`config.mk`:
```
export PLATFORM = ihp-sg13g2
export DESIGN_NAME = controler_directie
export DESIGN_NICKNAME = d
export VERILOG_FILES = /design/src/rtl/controler_pkg.sv /design/src/rtl/controler_directie_bin_la_bcd.sv /design/src/rtl/controler_directie.sv
export SDC_FILE = /design/constraint.sdc
export NUM_CORES = 1
export LEC_CHECK = 0
export BUFFER_PORTS_ARGS = -buffer_cell sg13g2_buf_4
export CAP_MARGIN = 15
export CORE_ASPECT_RATIO = 1.1
export CORE_UTILIZATION = 25
export CTS_CLUSTER_DIAMETER = 80
export DETAILED_ROUTE_END_ITERATION = 8
export HOLD_SLACK_MARGIN = 0.05
export PLACE_DENSITY_LB_ADDON = 0.25
export RECOVER_POWER = 25
export SLEW_MARGIN = 20
export SYNTH_ARGS = -nofsm -noshare
export SYNTH_HDL_FRONTEND = slang
export SYNTH_SLANG_ARGS = --single-unit
```
`constraint.sdc`:
```
create_clock -name clock -period 2.51 [get_ports clock]
set_input_delay 0.502 -clock clock [delete_from_list [all_inputs] [get_ports clock]]
set_output_delay 0.502 -clock clock [all_outputs]
set_load 0.05 [all_outputs]
```
`src/rtl/controler_pkg.sv`:
```
// Shared encodings and default tuning values for the line-following direction controller.
package controler_pkg;

  typedef enum logic [2:0] {
    OPRIT   = 3'd0,
    INAINTE = 3'd1,
    STANGA  = 3'd2,
    DREAPTA = 3'd3,
    CAUTARE = 3'd4,
    PIERDUT = 3'd5
  } stare_t;

  typedef enum logic {
    LAT_STANGA  = 1'b0,
    LAT_DREAPTA = 1'b1
  } latura_t;

  localparam int DIV_TICK_DEF  = 50000;
  localparam int DEBOUNCE_DEF  = 4;
  localparam int RAMP_STEP_DEF = 25;
  localparam int V_MAX_DEF     = 900;
  localparam int V_TURN_DEF    = 400;
  localparam int V_SEARCH_DEF  = 300;
  localparam int T_LOST_DEF    = 500;

  // Sensor pattern [left,centre,right] to steering state; 101 keeps the caller's hold state.
  function automatic stare_t map_pattern(input logic [2:0] p, input stare_t hold);
    case (p)
      3'b010, 3'b111: return INAINTE;
      3'b100, 3'b110: return STANGA;
      3'b001, 3'b011: return DREAPTA;
      3'b000:         return CAUTARE;
      default:        return hold;
    endcase
  endfunction

endpackage

```
`src/rtl/controler_directie_bin_la_bcd.sv`:
```
// Combinational 10-bit binary to 3-digit BCD converter (shift-add-3).
module bin_la_bcd (
  input  logic [9:0]  i_bin,
  output logic [11:0] o_bcd
);

  logic [21:0] w_sh;

  always_comb begin
    w_sh = {12'd0, i_bin};
    for (int i = 0; i < 10; i++) begin
      if (w_sh[13:10] >= 4'd5) w_sh[13:10] = w_sh[13:10] + 4'd3;
      if (w_sh[17:14] >= 4'd5) w_sh[17:14] = w_sh[17:14] + 4'd3;
      if (w_sh[21:18] >= 4'd5) w_sh[21:18] = w_sh[21:18] + 4'd3;
      w_sh = w_sh << 1;
    end
  end

  assign o_bcd = w_sh[21:10];

endmodule

```
`src/rtl/controler_directie.sv`:
```
// Line-following direction controller: tick divider, sensor sync/debounce,
// steering FSM, slew-limited duty ramps and BCD duty outputs for the PWM generator.
module controler_directie
  import controler_pkg::*;
#(
  parameter int DIV_TICK  = DIV_TICK_DEF,
  parameter int DEBOUNCE  = DEBOUNCE_DEF,
  parameter int RAMP_STEP = RAMP_STEP_DEF,
  parameter int V_MAX     = V_MAX_DEF,
  parameter int V_TURN    = V_TURN_DEF,
  parameter int V_SEARCH  = V_SEARCH_DEF,
  parameter int T_LOST    = T_LOST_DEF
) (
  input  logic        clock,
  input  logic        reset,
  input  logic        start,
  input  logic [2:0]  senzori,
  output logic [11:0] factor_PWM_A,
  output logic [11:0] factor_PWM_B,
  output logic        activ,
  output logic [2:0]  stare
);

  localparam int TW = (DIV_TICK > 1) ? $clog2(DIV_TICK) : 1;
  localparam int DW = (DEBOUNCE > 1) ? $clog2(DEBOUNCE) : 1;
  localparam int LW = (T_LOST > 1)   ? $clog2(T_LOST)   : 1;

  logic [TW-1:0] r_tick_cnt;
  logic          w_tick;

  logic [2:0]    r_sync1, r_sync2, r_esant, r_filtrat;
  logic [DW-1:0] r_stabil;

  stare_t        r_stare;
  stare_t        w_map;
  latura_t       r_latura;
  logic [LW-1:0] r_lost;

  logic [9:0]    r_cur_a, r_cur_b;
  logic [9:0]    w_tinta_a, w_tinta_b;
  logic [11:0]   w_bcd_a, w_bcd_b;
  logic [11:0]   r_pwm_a, r_pwm_b;
  logic          r_activ;
  logic          w_ruleaza;

  function automatic logic [9:0] rampa(input logic [9:0] cur, input logic [9:0] tinta);
    logic [10:0] sus, prag;
    sus  = {1'b0, cur}   + 11'(RAMP_STEP);
    prag = {1'b0, tinta} + 11'(RAMP_STEP);
    if (cur < tinta)      return (sus > {1'b0, tinta}) ? tinta : sus[9:0];
    else if (cur > tinta) return ({1'b0, cur} < prag) ? tinta : cur - 10'(RAMP_STEP);
    else                  return cur;
  endfunction

  assign w_tick = (r_tick_cnt == TW'(DIV_TICK - 1));

  always_ff @(posedge clock or posedge reset) begin
    if (reset)       r_tick_cnt <= '0;
    else if (w_tick) r_tick_cnt <= '0;
    else             r_tick_cnt <= r_tick_cnt + TW'(1);
  end

  // A pattern is accepted once it has matched the stored sample on DEBOUNCE consecutive ticks.
  always_ff @(posedge clock or posedge reset) begin
    if (reset) begin
      r_sync1   <= '0;
      r_sync2   <= '0;
      r_esant   <= '0;
      r_stabil  <= '0;
      r_filtrat <= '0;
    end else begin
      r_sync1 <= senzori;
      r_sync2 <= r_sync1;
      if (w_tick) begin
        if (r_sync2 == r_esant) begin
          if (r_stabil != DW'(DEBOUNCE - 1)) r_stabil <= r_stabil + DW'(1);
        end else begin
          r_stabil <= '0;
          r_esant  <= r_sync2;
        end
      end
      if (r_stabil == DW'(DEBOUNCE - 1)) r_filtrat <= r_esant;
    end
  end

  assign w_map = map_pattern(r_filtrat, (r_stare == OPRIT) ? INAINTE : r_stare);

  always_ff @(posedge clock or posedge reset) begin
    if (reset) begin
      r_stare  <= OPRIT;
      r_latura <= LAT_STANGA;
      r_lost   <= '0;
    end else if (w_tick) begin
      if (!start) begin
        r_stare <= OPRIT;
        r_lost  <= '0;
      end else if (r_stare != PIERDUT) begin
        if (r_stare == CAUTARE && w_map == CAUTARE) begin
          if (r_lost == LW'(T_LOST - 1)) begin
            r_stare <= PIERDUT;
            r_lost  <= '0;
          end else begin
            r_lost <= r_lost + LW'(1);
          end
        end else begin
          r_stare <= w_map;
          r_lost  <= '0;
        end
        if (w_map == STANGA)       r_latura <= LAT_STANGA;
        else if (w_map == DREAPTA) r_latura <= LAT_DREAPTA;
      end
    end
  end

  always_comb begin
    w_tinta_a = '0;
    w_tinta_b = '0;
    case (r_stare)
      INAINTE: begin w_tinta_a = 10'(V_MAX);  w_tinta_b = 10'(V_MAX);  end
      STANGA:  begin w_tinta_a = 10'(V_TURN); w_tinta_b = 10'(V_MAX);  end
      DREAPTA: begin w_tinta_a = 10'(V_MAX);  w_tinta_b = 10'(V_TURN); end
      CAUTARE: begin
        if (r_latura == LAT_STANGA) w_tinta_b = 10'(V_SEARCH);
        else                        w_tinta_a = 10'(V_SEARCH);
      end
      default: ;
    endcase
  end

  // Ramp follows the registered state, so it lags a state change by one tick.
  always_ff @(posedge clock or posedge reset) begin
    if (reset) begin
      r_cur_a <= '0;
      r_cur_b <= '0;
    end else if (w_tick) begin
      r_cur_a <= rampa(r_cur_a, w_tinta_a);
      r_cur_b <= rampa(r_cur_b, w_tinta_b);
    end
  end

  bin_la_bcd u_bcd_a (.i_bin(r_cur_a), .o_bcd(w_bcd_a));
  bin_la_bcd u_bcd_b (.i_bin(r_cur_b), .o_bcd(w_bcd_b));

  assign w_ruleaza = (r_stare == INAINTE) || (r_stare == STANGA) ||
                     (r_stare == DREAPTA) || (r_stare == CAUTARE);

  // Enable stays up in OPRIT/PIERDUT until both channels have coasted to zero.
  always_ff @(posedge clock or posedge reset) begin
    if (reset) begin
      r_pwm_a <= '0;
      r_pwm_b <= '0;
      r_activ <= 1'b0;
    end else begin
      r_pwm_a <= w_bcd_a;
      r_pwm_b <= w_bcd_b;
      r_activ <= w_ruleaza || (r_cur_a != '0) || (r_cur_b != '0);
    end
  end

  assign factor_PWM_A = r_pwm_a;
  assign factor_PWM_B = r_pwm_b;
  assign activ        = r_activ;
  assign stare        = r_stare;

endmodule
```
## Yosys cells after proc, flatten, opt, wreduce, memory -nomap -nowiden

Index checks and enable logic that the tools add are counted.

- Bits in registers: 88
- Output and inout bits: 28
- Input bits: 6
- Logic and storage cells: 250

- Equality and inequality tests: 22
- Multiplexer cells: 75
- Reductions and logical operators: 25
- Order comparisons: 56
- $add $sub $neg: 57
- Bitwise logic cells: 1

Operators by type and width:

| cell | count |
|---|---|
| $ge A4 B3 Y1 const B | 42 |
| $mux W4 | 32 |
| $add A4 B2 Y4 const B | 30 |
| $mux W10 | 8 |
| $mux W3 | 21 |
| $pmux W10 S3 | 2 |
| $mux W9 | 6 |
| $add A10 B5 Y11 const B | 4 |
| $add A3 B2 Y3 const B | 12 |
| $gt A11 B10 Y1 | 2 |
| $lt A10 B11 Y1 | 2 |
| $gt A10 B10 Y1 | 2 |
| $lt A10 B10 Y1 | 2 |
| $reduce_bool A10 Y1 | 2 |
| $sub A10 B5 Y10 const B | 2 |
| $eq A3 B2 Y1 const B | 6 |
| $add A16 B1 Y16 const B | 1 |
| $eq A16 B16 Y1 const B | 1 |
| $mux W16 | 1 |
| $eq A3 B3 Y1 const B | 5 |
| $add A1 B2 Y3 const B | 4 |
| $ge A1 B3 Y1 const B | 4 |
| $pmux W3 S4 | 1 |
| $reduce_and A2 Y1 | 5 |
| 22 further kinds | 39 |

## Depth between registers and ports, before layout

Gate-level depths: netlist (run 1).

- Depth after elaboration: 18
- Depth in mapped cells: 14
- Gate-level depth less buffers: 10

## By module

Synthesis (run 1) repeated with hierarchy kept, for this count alone.

- Cell total of the unflattened synthesis: 1117
- Area total of the unflattened synthesis: 14586.3 um2

Modules (own cells, without submodules):

| module | cells an instance | area each (um2) | times used | sequential area each (um2) |
|---|---|---|---|---|
| controler_directie | 689 | 10232.4 | 1 | 4311.0 |
| bin_la_bcd | 214 | 2177.0 | 2 | 0.0 |

## Least setup slack after synthesis (run 1)

OpenSTA, ideal clock, no wires.

- Path kind: register to register
- Start point: register r_stare[2], in the netlist stare[2]
- End point: register r_cur_a[2]
- Required time: 2388 ps
- Clock period less this slack: 1774 ps
- Path buffers: 3
- Path slack: 736 ps
- Library setup time: 122 ps
- Arrival time: 1652 ps
- Cell stages (with the launch flop): 14
- Path through: dfrbpq_1 buf_8 and2_1 buf_4 nand2_2 o21ai_1 a221oi_1 a221oi_1 nand2b_2 nand2_2 buf_8 nand4_1 nand4_1 a21oi_2

- Word-level cells in the longest chain between the ends: 8

RTL lines:

| item | line | text |
|---|---|---|
| start: declaration | controler_directie.sv:34 | `stare_t r_stare;` |
| start signal: assignment | controler_directie.sv:106 | `r_stare <= w_map;` |
| $eq A3 B1 Y1 or $eq A3 B2 Y1 (tied branches) | controler_directie.sv:118 | `case (r_stare)` |
| $reduce_or A2 Y1 (no source line) | - |  |
| $pmux W10 S3 * | controler_directie.sv:118 |  |
| $add A10 B5 Y11 | controler_directie.sv:49 | `prag = {1'b0, tinta} + 11'(RAMP_STEP);` |
| $lt A10 B11 Y1 | controler_directie.sv:51 | `else if (cur > tinta) return ({1'b0, cur} < prag) ? tinta : cur - 10'(RAMP_STEP);` |
| $mux W10 (2 in series) | controler_directie.sv:51 |  |
| $mux W10 | controler_directie.sv:50 | `if (cur < tinta) return (sus > {1'b0, tinta}) ? tinta : sus[9:0];` |
| end signal: assignment | controler_directie.sv:136 | `r_cur_a <= rampa(r_cur_a, w_tinta_a);` |
| end: declaration | controler_directie.sv:39 | `logic [9:0] r_cur_a, r_cur_b;` |

Every way passes the cells marked *; elsewhere a longest branch is shown, timed or not. The select of a mux whose other input is x is not followed.
A chain may end at the register's enable or synchronous reset.

## Worst setup path in the final report (run 1)

- Start point: register r_cur_a[4]
- End point: register r_cur_a[1]

- Word-level cells in the longest chain between the ends: 4

RTL lines:

| item | line |
|---|---|
| $add A10 B5 Y11 or $lt A10 B11 Y1 (tied branches) | controler_directie.sv:48, controler_directie.sv:51 |
| $gt A11 B10 Y1 or $mux W10 (tied branches) | controler_directie.sv:50, controler_directie.sv:51 |
| $mux W10, on equally long branches | controler_directie.sv:50, controler_directie.sv:51 |
| $mux W10 | controler_directie.sv:50 |

Several ways; a longest one is shown, not always the timed one. The select of a mux whose other input is x is not followed.

==> results of run 1 <==
state kept, by name, indices dropped and copies added (netlist names):
name          flops
r_lost            9
r_latura          1
factor_PWM_B     12
factor_PWM_A     12
r_sync2           3
r_cur_b          10
r_sync1           3
r_filtrat         3
stare             3
r_tick_cnt       16
r_esant           3
r_stabil          2
r_cur_a          10
activ             1
layout make-up:
cell class | instances | area, sq um
Clock inverter | 8 | 43.55
Sequential cell | 88 | 4311
Inverter | 46 | 270.3
Clock buffer | 17 | 749.3
Timing Repair Buffer | 155 | 1374
Fill cell | 3969 | 41780
Multi-Input combinational cell | 848 | 8475
kinds of logic (layout without fill, tap and decap cells):
kind of cell           after synthesis  in the layout  share of synthesized area
AND/OR/NAND/NOR                    470            470                     0.2920
AO/OA/AOI/OAI                      307            307                     0.2165
buffers and inverters              147            226                     0.1133
flip-flops                          88             88                     0.2989
XOR/XNOR                            40             40                    0.04026
multiplexers                        31             31                    0.03900
routing by layer:
metal	wire, um	GRT usage	up-vias
Metal2	16620	0.1395	3625
Metal3	13960	0.08830	252
Metal5	0	0	-
Metal4	1383	0.001828	0
Metal1	-	-	4004
cells in the final DEF, fill, tap and decap left out, types with 18 or more instances in the layout:
| cell | count |
|---|---|
| and2_1 | 18 |
| buf_4 | 29 |
| a21o_1 | 25 |
| dfrbpq_1 | 88 |
| a21oi_1 | 84 |
| a221oi_1 | 24 |
| nor2_1 | 109 |
| xnor2_1 | 30 |
| nand3_1 | 56 |
| a22oi_1 | 38 |
| nand2b_1 | 36 |
| o21ai_1 | 127 |
| inv_1 | 47 |
| nand4_1 | 31 |
| nor3_1 | 38 |
| mux2_1 | 31 |
| buf_1 | 117 |
| nand2_1 | 83 |
where the power goes:
group / switching [mW] / internal (mW)
combinational: 0.0215 / 0.00767
sequential: 0.00114 / 1.89
clock: 0.485 / 0.963
worst paths after layout:
kind / from / end / cells after the start / slack [ns]
worst max register to register: r_cur_a[4]$_DFFE_PP0P_ / r_cur_a[1]$_DFFE_PP0P_ / 12 / 0.38
min in group asynchronous: reset / factor_PWM_B[0]$_DFF_PP0_ / 2 / 0.70
worst min-delay path: r_sync1[1]$_DFF_PP0_ / r_sync2[1]$_DFF_PP0_ / 0 / 0.19
max in group asynchronous: reset / r_lost[2]$_DFFE_PP0P_ / 5 / 1.18
worst max-delay path: r_cur_a[4]$_DFFE_PP0P_ / r_cur_a[1]$_DFFE_PP0P_ / 12 / 0.38
worst min register to register: r_sync1[1]$_DFF_PP0_ / r_sync2[1]$_DFF_PP0_ / 0 / 0.19
cells in the mapped netlist, types with 10 or more instances:
master | instances | share of area
xor2_1 | 10 | 0.010
nor3_1 | 38 | 0.024
nand3_1 | 56 | 0.035
or2_1 | 12 | 0.0075
a21o_1 | 25 | 0.022
o21ai_1 | 127 | 0.080
nor2_2 | 14 | 0.011
buf_2 | 31 | 0.019
a21oi_1 | 84 | 0.053
nand4_1 | 31 | 0.023
mux2_1 | 31 | 0.039
nor2_1 | 108 | 0.054
and3_1 | 13 | 0.011
inv_1 | 39 | 0.015
a22oi_1 | 38 | 0.029
buf_8 | 19 | 0.031
nand2b_1 | 36 | 0.023
nor2b_1 | 17 | 0.011
a221oi_1 | 24 | 0.024
buf_1 | 23 | 0.012
dfrbpq_1 | 88 | 0.30
and2_1 | 18 | 0.011
buf_4 | 26 | 0.026
or3_1 | 10 | 0.0088
nand2_1 | 83 | 0.042
xnor2_1 | 30 | 0.030
worst max-delay path: stages (launching register included):
cell and delay, ns:
dfrbpq_1 0.20, buf_1 0.20, inv_1 0.25, a21oi_1 0.19, a22oi_1 0.11, a221oi_1 0.16, a221oi_1 0.11, nand2b_2 0.19
nand2_2 0.11, buf_1 0.19, nand3_1 0.12, a21oi_1 0.10, a221oi_1 0.05
through the flow:
stage | hold slack, ns | util | setup WS (ns) | instance area, sq um
2_1_floorplan | 0.1836 | - | 0.2787 | 14420
6_report | 0.1922 | 0.2671 | 0.3753 | 15220
5_1_grt | 0.1981 | 0.2671 | 0.2002 | 15220
4_1_cts | 0.1929 | 0.2672 | 0.4018 | 15230
3_3_place_gp | 0.1850 | 0.2533 | 0.3525 | 14440
3_5_place_dp | 0.1845 | 0.2533 | 0.4075 | 14440
==> out/metrics.yaml, run 1 <==
clk_latency_ns: 0.30
rows: 66
area.growth.synth_to_final_pct: 5.534
hold_buffers: 0
drtIter0Drc: 546
relSlewSlack: 0.8521
fmax_mhz: 468.4
fin_crit_ns: 2.135
cts_tree: "built"
synth_cell_types: 38
syn_area_sq_um: 14420
drt_pass1_iterations: 5
die_y_um: 286.9
vias: 7881
cap_violations: 0
instances_no_fill: 1162
end_kind: "flip-flop"
status: "finished with violations"
critPathRequiredTime_ns: 2.66
clock-sinks: 88
antenna_found_initial: 0
ir_drop_v: 0.009345
clk_path_buf_depth: 2
final-hold-violation-count: 0
track_usage: 0.05612
nets: 1162
grt_setup_unrepaired: "false"
finalWirelength_um: 31970
antenna_left: 0
avgSynthCellArea_sq_um: 13.32
cp.arrival_ns: 2.28
drv_fanout: 1
drc: 0
die_w_um: 264.0
viasPerCell: 6.782
setup_tns_ns: 0
ys_seq_area_frac: 0.2989
insertedDiodeCount: 0
cts_setup_buffers: 0
drv_slew: 0
fin_worst_skew_ns: 0.005283
grt-ovfl-total: 0
path_class: "flip-flop to flip-flop"
route.detailed.wl_per_inst_um: 27.51
synth-main-ff-cell: "dfrbpq_1"
initial_utilization: 0.2531
violations: "max-fanout violations"
clockRootBuffer: "buf_8"
clkSlewWorstSetupHoldPaths_ns: 0.03
ys_ff_latch: 88
worst_slew_pin_slew_ns: 0.3708
period_share: 0.8505
port_buffers: 33
dp_cells: 1137
start_kind: "flip-flop"
layout-drive-gt1-share: 0.08520
ctsResizeCount: 0
tap_cells: 0
htree_levels: 4
power.density_nw_per_um2: 221.3
cts_buffers: 17
hp-class: "flip-flop to flip-flop"
grt_pass1_vias: 7741
core-area_sq_um: 57000
grt_max_degree: 17
syn-num-nets: 1089
dieArea_sq_um: 75760
syn_inst: 1083
total_power_mw: 3.368
ios: 34
final-setup-viol-count: 0
hpwl_um: 24880
worstPathMaxFanout: 8
grt_pass1_wl_um: 50450
yosysWarnings: 1
gp_congestion: 0.4618
p_leak_nw: 2668
Note: power is estimated with default switching activity, not from simulation.
==> run 2, diff against run 1 <==
HOLD_SLACK_MARGIN = unset   (was 0.05)
RECOVER_POWER = unset   (was 25)
==> out/metrics.yaml, run 2 (same netlist as run 1, synthesis figures left out) <==
drtIter0Drc: 547
status: "finished with violations"
nets: 1162
rows: 66
cap_violations: 0
drc: 0
clk_latency_ns: 0.30
area.growth.synth_to_final_pct: 5.585
tap_cells: 0
fin_ws_ns: 0.3654
r2r.worst_path.cells: 12
regArea_sq_um: 4311
ir_drop_v: 0.009342
grt_pass1_vias: 7741
die_y_um: 286.9
initial_utilization: 0.2531
worst_slew_pin_slew_ns: 0.3690
hpwl_um: 24880
start_kind: "flip-flop"
cts_buffers: 17
htree_levels: 4
largest_reg_flops: 16
clkSlewWorstSetupHoldPaths_ns: 0.03
worstPathMaxFanout: 8
period_share: 0.8544
nFillCells: 3969
ios: 34
fin_worst_skew_ns: 0.004957
insertedDiodeCount: 0
core-area_sq_um: 57000
cts_setup_buffers: 0
clock-sinks: 88
clk_path_buf_depth: 2
grt_setup_unrepaired: "false"
final-setup-viol-count: 0
hp-class: "flip-flop to flip-flop"
finalWirelength_um: 31950
antenna_found_initial: 0
power.density_nw_per_um2: 221.2
ctsResizeCount: 0
drt_pass1_iterations: 5
path_class: "flip-flop to flip-flop"
p_leak_nw: 2668
grt_pass1_wl_um: 50450
grt-ovfl-total: 0
drv_fanout: 1
violations: "max-fanout violations"
setup_tns_ns: 0
antenna_left: 0
die_w_um: 264.0
drv_slew: 0
hold_depth: 0
track_usage: 0.05612
regMostFlops: "r_tick_cnt"
dpl_worst_slack_ns: 0.4075
end_kind: "flip-flop"
layout.cells.most_common_list: "o21ai_1 (127), buf_1 (115), nor2_1 (108), dfrbpq_1 (88), a21oi_1 (84)"
hold_buffers: 0
port_buffers: 33
relSlewSlack: 0.8529
dieArea_sq_um: 75760
grt_max_degree: 17
clockRootBuffer: "buf_8"
route.detailed.wl_per_inst_um: 27.49
final-hold-violation-count: 0
critPathRequiredTime_ns: 2.66
cts_tree: "built"
total_power_mw: 3.370
gp_congestion: 0.4618
final_common_cell: "o21ai_1"
vias: 7907
fmax_mhz: 466.3
cp.arrival_ns: 2.29
viasPerCell: 6.805
layout-drive-gt1-share: 0.09122
fin_crit_ns: 2.145
multi_input_area_sq_um: 8479
-- run 2: cell types whose count changed in the layout (fill, tap and decap cells not counted) --
cell,change
buf_4,+4
dlygate4sd2_1,-4
buf_1,-2
nor2_2,+1
nor2_1,-1
buf_2,+2
-- run 2: routing by layer --
metal / GRT usage / wire, um / up-vias
Metal4: 0.001828 / 1477 / 0
Metal1: - / - / 4003
Metal2: 0.1395 / 16490 / 3637
Metal3: 0.08830 / 13980 / 267
Metal5: 0 / 0 / -
-- run 2: final timing paths --
check	start	end	slack, ns
max	r_cur_a[4]$_DFFE_PP0P_	r_cur_a[1]$_DFFE_PP0P_	0.37
min	r_sync1[1]$_DFF_PP0_	r_sync2[1]$_DFF_PP0_	0.19
max reg2reg	r_cur_a[4]$_DFFE_PP0P_	r_cur_a[1]$_DFFE_PP0P_	0.37
min reg2reg	r_sync1[1]$_DFF_PP0_	r_sync2[1]$_DFF_PP0_	0.19
max in group asynchronous	reset	r_lost[2]$_DFFE_PP0P_	1.36
min in group asynchronous	reset	factor_PWM_B[0]$_DFF_PP0_	0.57
-- run 2: through the flow --
step | hold WS [ns] | utilization | instances | instance area, sq um
detailed placement | 0.1845 | 0.2533 | 1137 | 14440
global route | 0.1981 | 0.2672 | 1162 | 15230
global placement | 0.1850 | 0.2533 | 1137 | 14440
finish | 0.1922 | 0.2672 | 1162 | 15230
floorplan | 0.1836 | - | 1083 | 14420
CTS | 0.1929 | 0.2672 | 1162 | 15230
-- run 2: power breakdown --
part	internal, mW	switching, mW
Combinational	0.00855	0.0215
Clock	0.963	0.486
Sequential	1.89	0.00114
Total	2.86	0.508
-- run 2: worst max-delay path, cell delays in order (launching register included) --
cell and delay [ns]:
dfrbpq_1 0.20, buf_1 0.20, inv_1 0.25, a21oi_1 0.19
a22oi_1 0.11, a221oi_1 0.16, a221oi_1 0.11, nand2b_2 0.18
nand2_2 0.11, buf_1 0.19, nand3_1 0.12, a21oi_1 0.10
a221oi_1 0.05
-- run 2: layout make-up --
| cell class | count | share of cell area |
|---|---|---|
| flip-flops and latches | 88 | 0.2831 |
| clock buffers | 17 | 0.04920 |
| repair buffers | 155 | 0.09042 |
| clock inverters | 8 | 0.002859 |
| inverters | 46 | 0.01775 |
| multi-input cells | 848 | 0.5567 |
==> run 3, diff against run 2 <==
ABC_AREA = 1   (was unset)
GPL_TIMING_DRIVEN = 1   (was unset)
HOLD_SLACK_MARGIN = 0.06   (was unset)
==> out/metrics.yaml, run 3 <==
syn_area_sq_um: 11380
comb_power_share: 0.022
route.detailed.wl_per_inst_um: 21.03
clk_latency_ns: 0.30
grt_setup_unrepaired: "true"
violations: "max-fanout violations"
yosysTopAreaCell: "dfrbpq_1"
vias: 5889
clkSlewWorstSetupHoldPaths_ns: 0.03
layout-drive-gt1-share: 0.1538
htree_levels: 4
fin_crit_ns: 2.281
cts_buffers: 17
place_area_sq_um: 12030
cp_slowest_cell: "dfrbpq_2"
slowest_delay_ns: 0.22
cts_tree: "built"
worstPathMaxFanout: 6
rows: 58
grt_pass1_wl_um: 34960
clockRootBuffer: "buf_8"
p_int_mw: 2.881
drtIter0Drc: 239
cap_violations: 0
synthTopCellsByArea: "dfrbpq_1 (38%), nand2_1 (9.9%), nor2_1 (6.7%)"
final-hold-violation-count: 0
hp-class: "flip-flop to flip-flop"
power.density_nw_per_um2: 259.4
path_class: "flip-flop to flip-flop"
avgSynthCellArea_sq_um: 12.53
insertedDiodeCount: 0
cp.arrival_ns: 2.46
grt_pass1_vias: 6058
instances_no_fill: 1027
p_leak_nw: 2010
drv_fanout: 1
ys_seq_area_frac: 0.3788
drt_pass1_iterations: 4
grt_max_degree: 17
route.metal3.wl_um: 9850
ys_ff_latch: 88
die_y_um: 258.8
synthTopCellsByCount: "nand2_1 (156), inv_1 (115), nor2_1 (105)"
hold_depth: 0
tap_cells: 0
final_area_sq_um: 13090
final-setup-viol-count: 0
synth-main-ff-cell: "dfrbpq_1"
grt-ovfl-total: 0
p_seq_frac: 0.558
hpwl_um: 17070
die_w_um: 238.4
regMostFlops: "r_tick_cnt"
syn_inst: 908
status: "finished with violations"
layout.cells.most_common_list: "nand2_1 (152), inv_1 (122), nor2_1 (104), dfrbpq_1 (82), buf_1 (72)"
nFillCells: 3098
fin_hold_ws_ns: 0.1925
min_to: "r_sync2[0]$_DFF_PP0_"
dp_cells: 977
dpl_worst_slack_ns: 0.06246
nets: 1027
clockPowerShare: 0.420
swShare: 0.1509
drc: 0
yosysMostFrequentCell: "nand2_1"
antenna_left: 0
area.growth.synth_to_final_pct: 14.99
largest_reg_flops: 16
antenna_found_initial: 0
hold_buffers: 0
critPathRequiredTime_ns: 2.69
netlist.area_leader.share: 0.3788
end_kind: "flip-flop"
drv_slew: 0
dieArea_sq_um: 61700
yosysWarnings: 1
total_power_mw: 3.395
fin_worst_skew_ns: 0.007159
final_common_cell: "nand2_1"
clk_path_buf_depth: 2
worst_slew_pin_slew_ns: 0.2840
reg2reg_setup_slack_ns: 0.23
gp_congestion: 0.4598
relSlewSlack: 0.8868
port_buffers: 33
syn-num-nets: 914
metal4WireLength_um: 369
regArea_sq_um: 4322
wl_metal2_um: 11370
initial_utilization: 0.2557
crit_top_cell: "nand2_2"
r2r_start: "r_cur_a[9]$_DFFE_PP0P_"
ios: 34
viasPerCell: 5.734
r2r-end: "factor_PWM_A[2]$_DFF_PP0_"
r2r.worst_path.cells: 31
multi_input_area_sq_um: 6038
fmax_mhz: 438.4
core-area_sq_um: 44510
clock-sinks: 88
min_from: "r_sync1[0]$_DFF_PP0_"
finalWirelength_um: 21590
synth_cell_types: 33
ir_drop_v: 0.007207
track_usage: 0.04808
period_share: 0.9088
fin_ws_ns: 0.2288
start_kind: "flip-flop"
switching_power_uw: 512.4
## run 3: cell types whose count changed after synthesis, sizes merged, moves of 17 or more
cell / delta
buf: -77
inv: +88
nand4: -20
nand2b: -20
a21oi: -46
nor2: -17
o21ai: -63
mux2: -28
a221oi: -20
a21o: -21
a22oi: -20
nand2: +120
## run 3: cell type report
| cell class | instances | area share |
|---|---|---|
| Clock buffer | 17 | 0.05726 |
| Clock inverter | 8 | 0.003327 |
| Inverter | 134 | 0.05989 |
| Multi-Input combinational cell | 662 | 0.4614 |
| Sequential cell | 88 | 0.3302 |
| Timing Repair Buffer | 118 | 0.08790 |
## run 3: worst max-delay path: cells and delay by family (launching register included)
kind          cells  cell delay, ns
flops             1            0.22
buf+inv           2            0.14
simple gates     29            1.80
## run 3: cell families (layout without fill, tap and decap cells)
logic type | after synthesis | in the layout | share of synthesized area
compound gates | 137 | 137 | 0.1157
xor+xnor | 33 | 33 | 0.04209
buf+inv | 158 | 277 | 0.09502
flops | 88 | 88 | 0.3788
mux | 3 | 3 | 0.004783
simple gates | 489 | 489 | 0.3636
## run 3: power by group through the flow
stage               sequential, mW  combinational, mW  clock (mW)
finish                        1.90             0.0749        1.42
detailed placement            1.91             0.0758           0
CTS                           1.89             0.0762        1.47
global route                  1.89             0.0838        1.53
global placement              1.91             0.0765           0
floorplan                     1.92             0.0413           0
## run 3: metal layers
metal,global-route usage,share of wire,vias up
Metal3,0.08051,0.46,60
Metal1,-,-,3236
Metal5,0,0,-
Metal2,0.1157,0.53,2593
Metal4,0,0.017,0
## run 3: worst max-delay path by stage
stage / startpoint / end / cells after the start
after detailed placement: r_cur_b[9]$_DFFE_PP0P_ / factor_PWM_B[2]$_DFF_PP0_ / 26
after CTS: r_cur_b[7]$_DFFE_PP0P_ / factor_PWM_B[2]$_DFF_PP0_ / 27
final: r_cur_a[9]$_DFFE_PP0P_ / factor_PWM_A[2]$_DFF_PP0_ / 31
after floorplan: reset / activ$_DFF_PP0_ / 1
after global routing: r_cur_a[9]$_DFFE_PP0P_ / factor_PWM_A[2]$_DFF_PP0_ / 29
after global placement: r_cur_b[7]$_DFFE_PP0P_ / factor_PWM_B[2]$_DFF_PP0_ / 27
## run 3: repair_timing
item	4_1_cts	5_1_grt
setup buffers	0	25
setup endpoints to repair	0	21
resized for setup	0	18
## run 3: per-stage QoR
stage / setup TNS [ns] / util
2_1_floorplan: 0 / -
3_3_place_gp: 0 / 0.2702
3_5_place_dp: 0 / 0.2702
4_1_cts: 0 / 0.2880
5_1_grt: -0.03700 / 0.2940
6_report: 0 / 0.2940
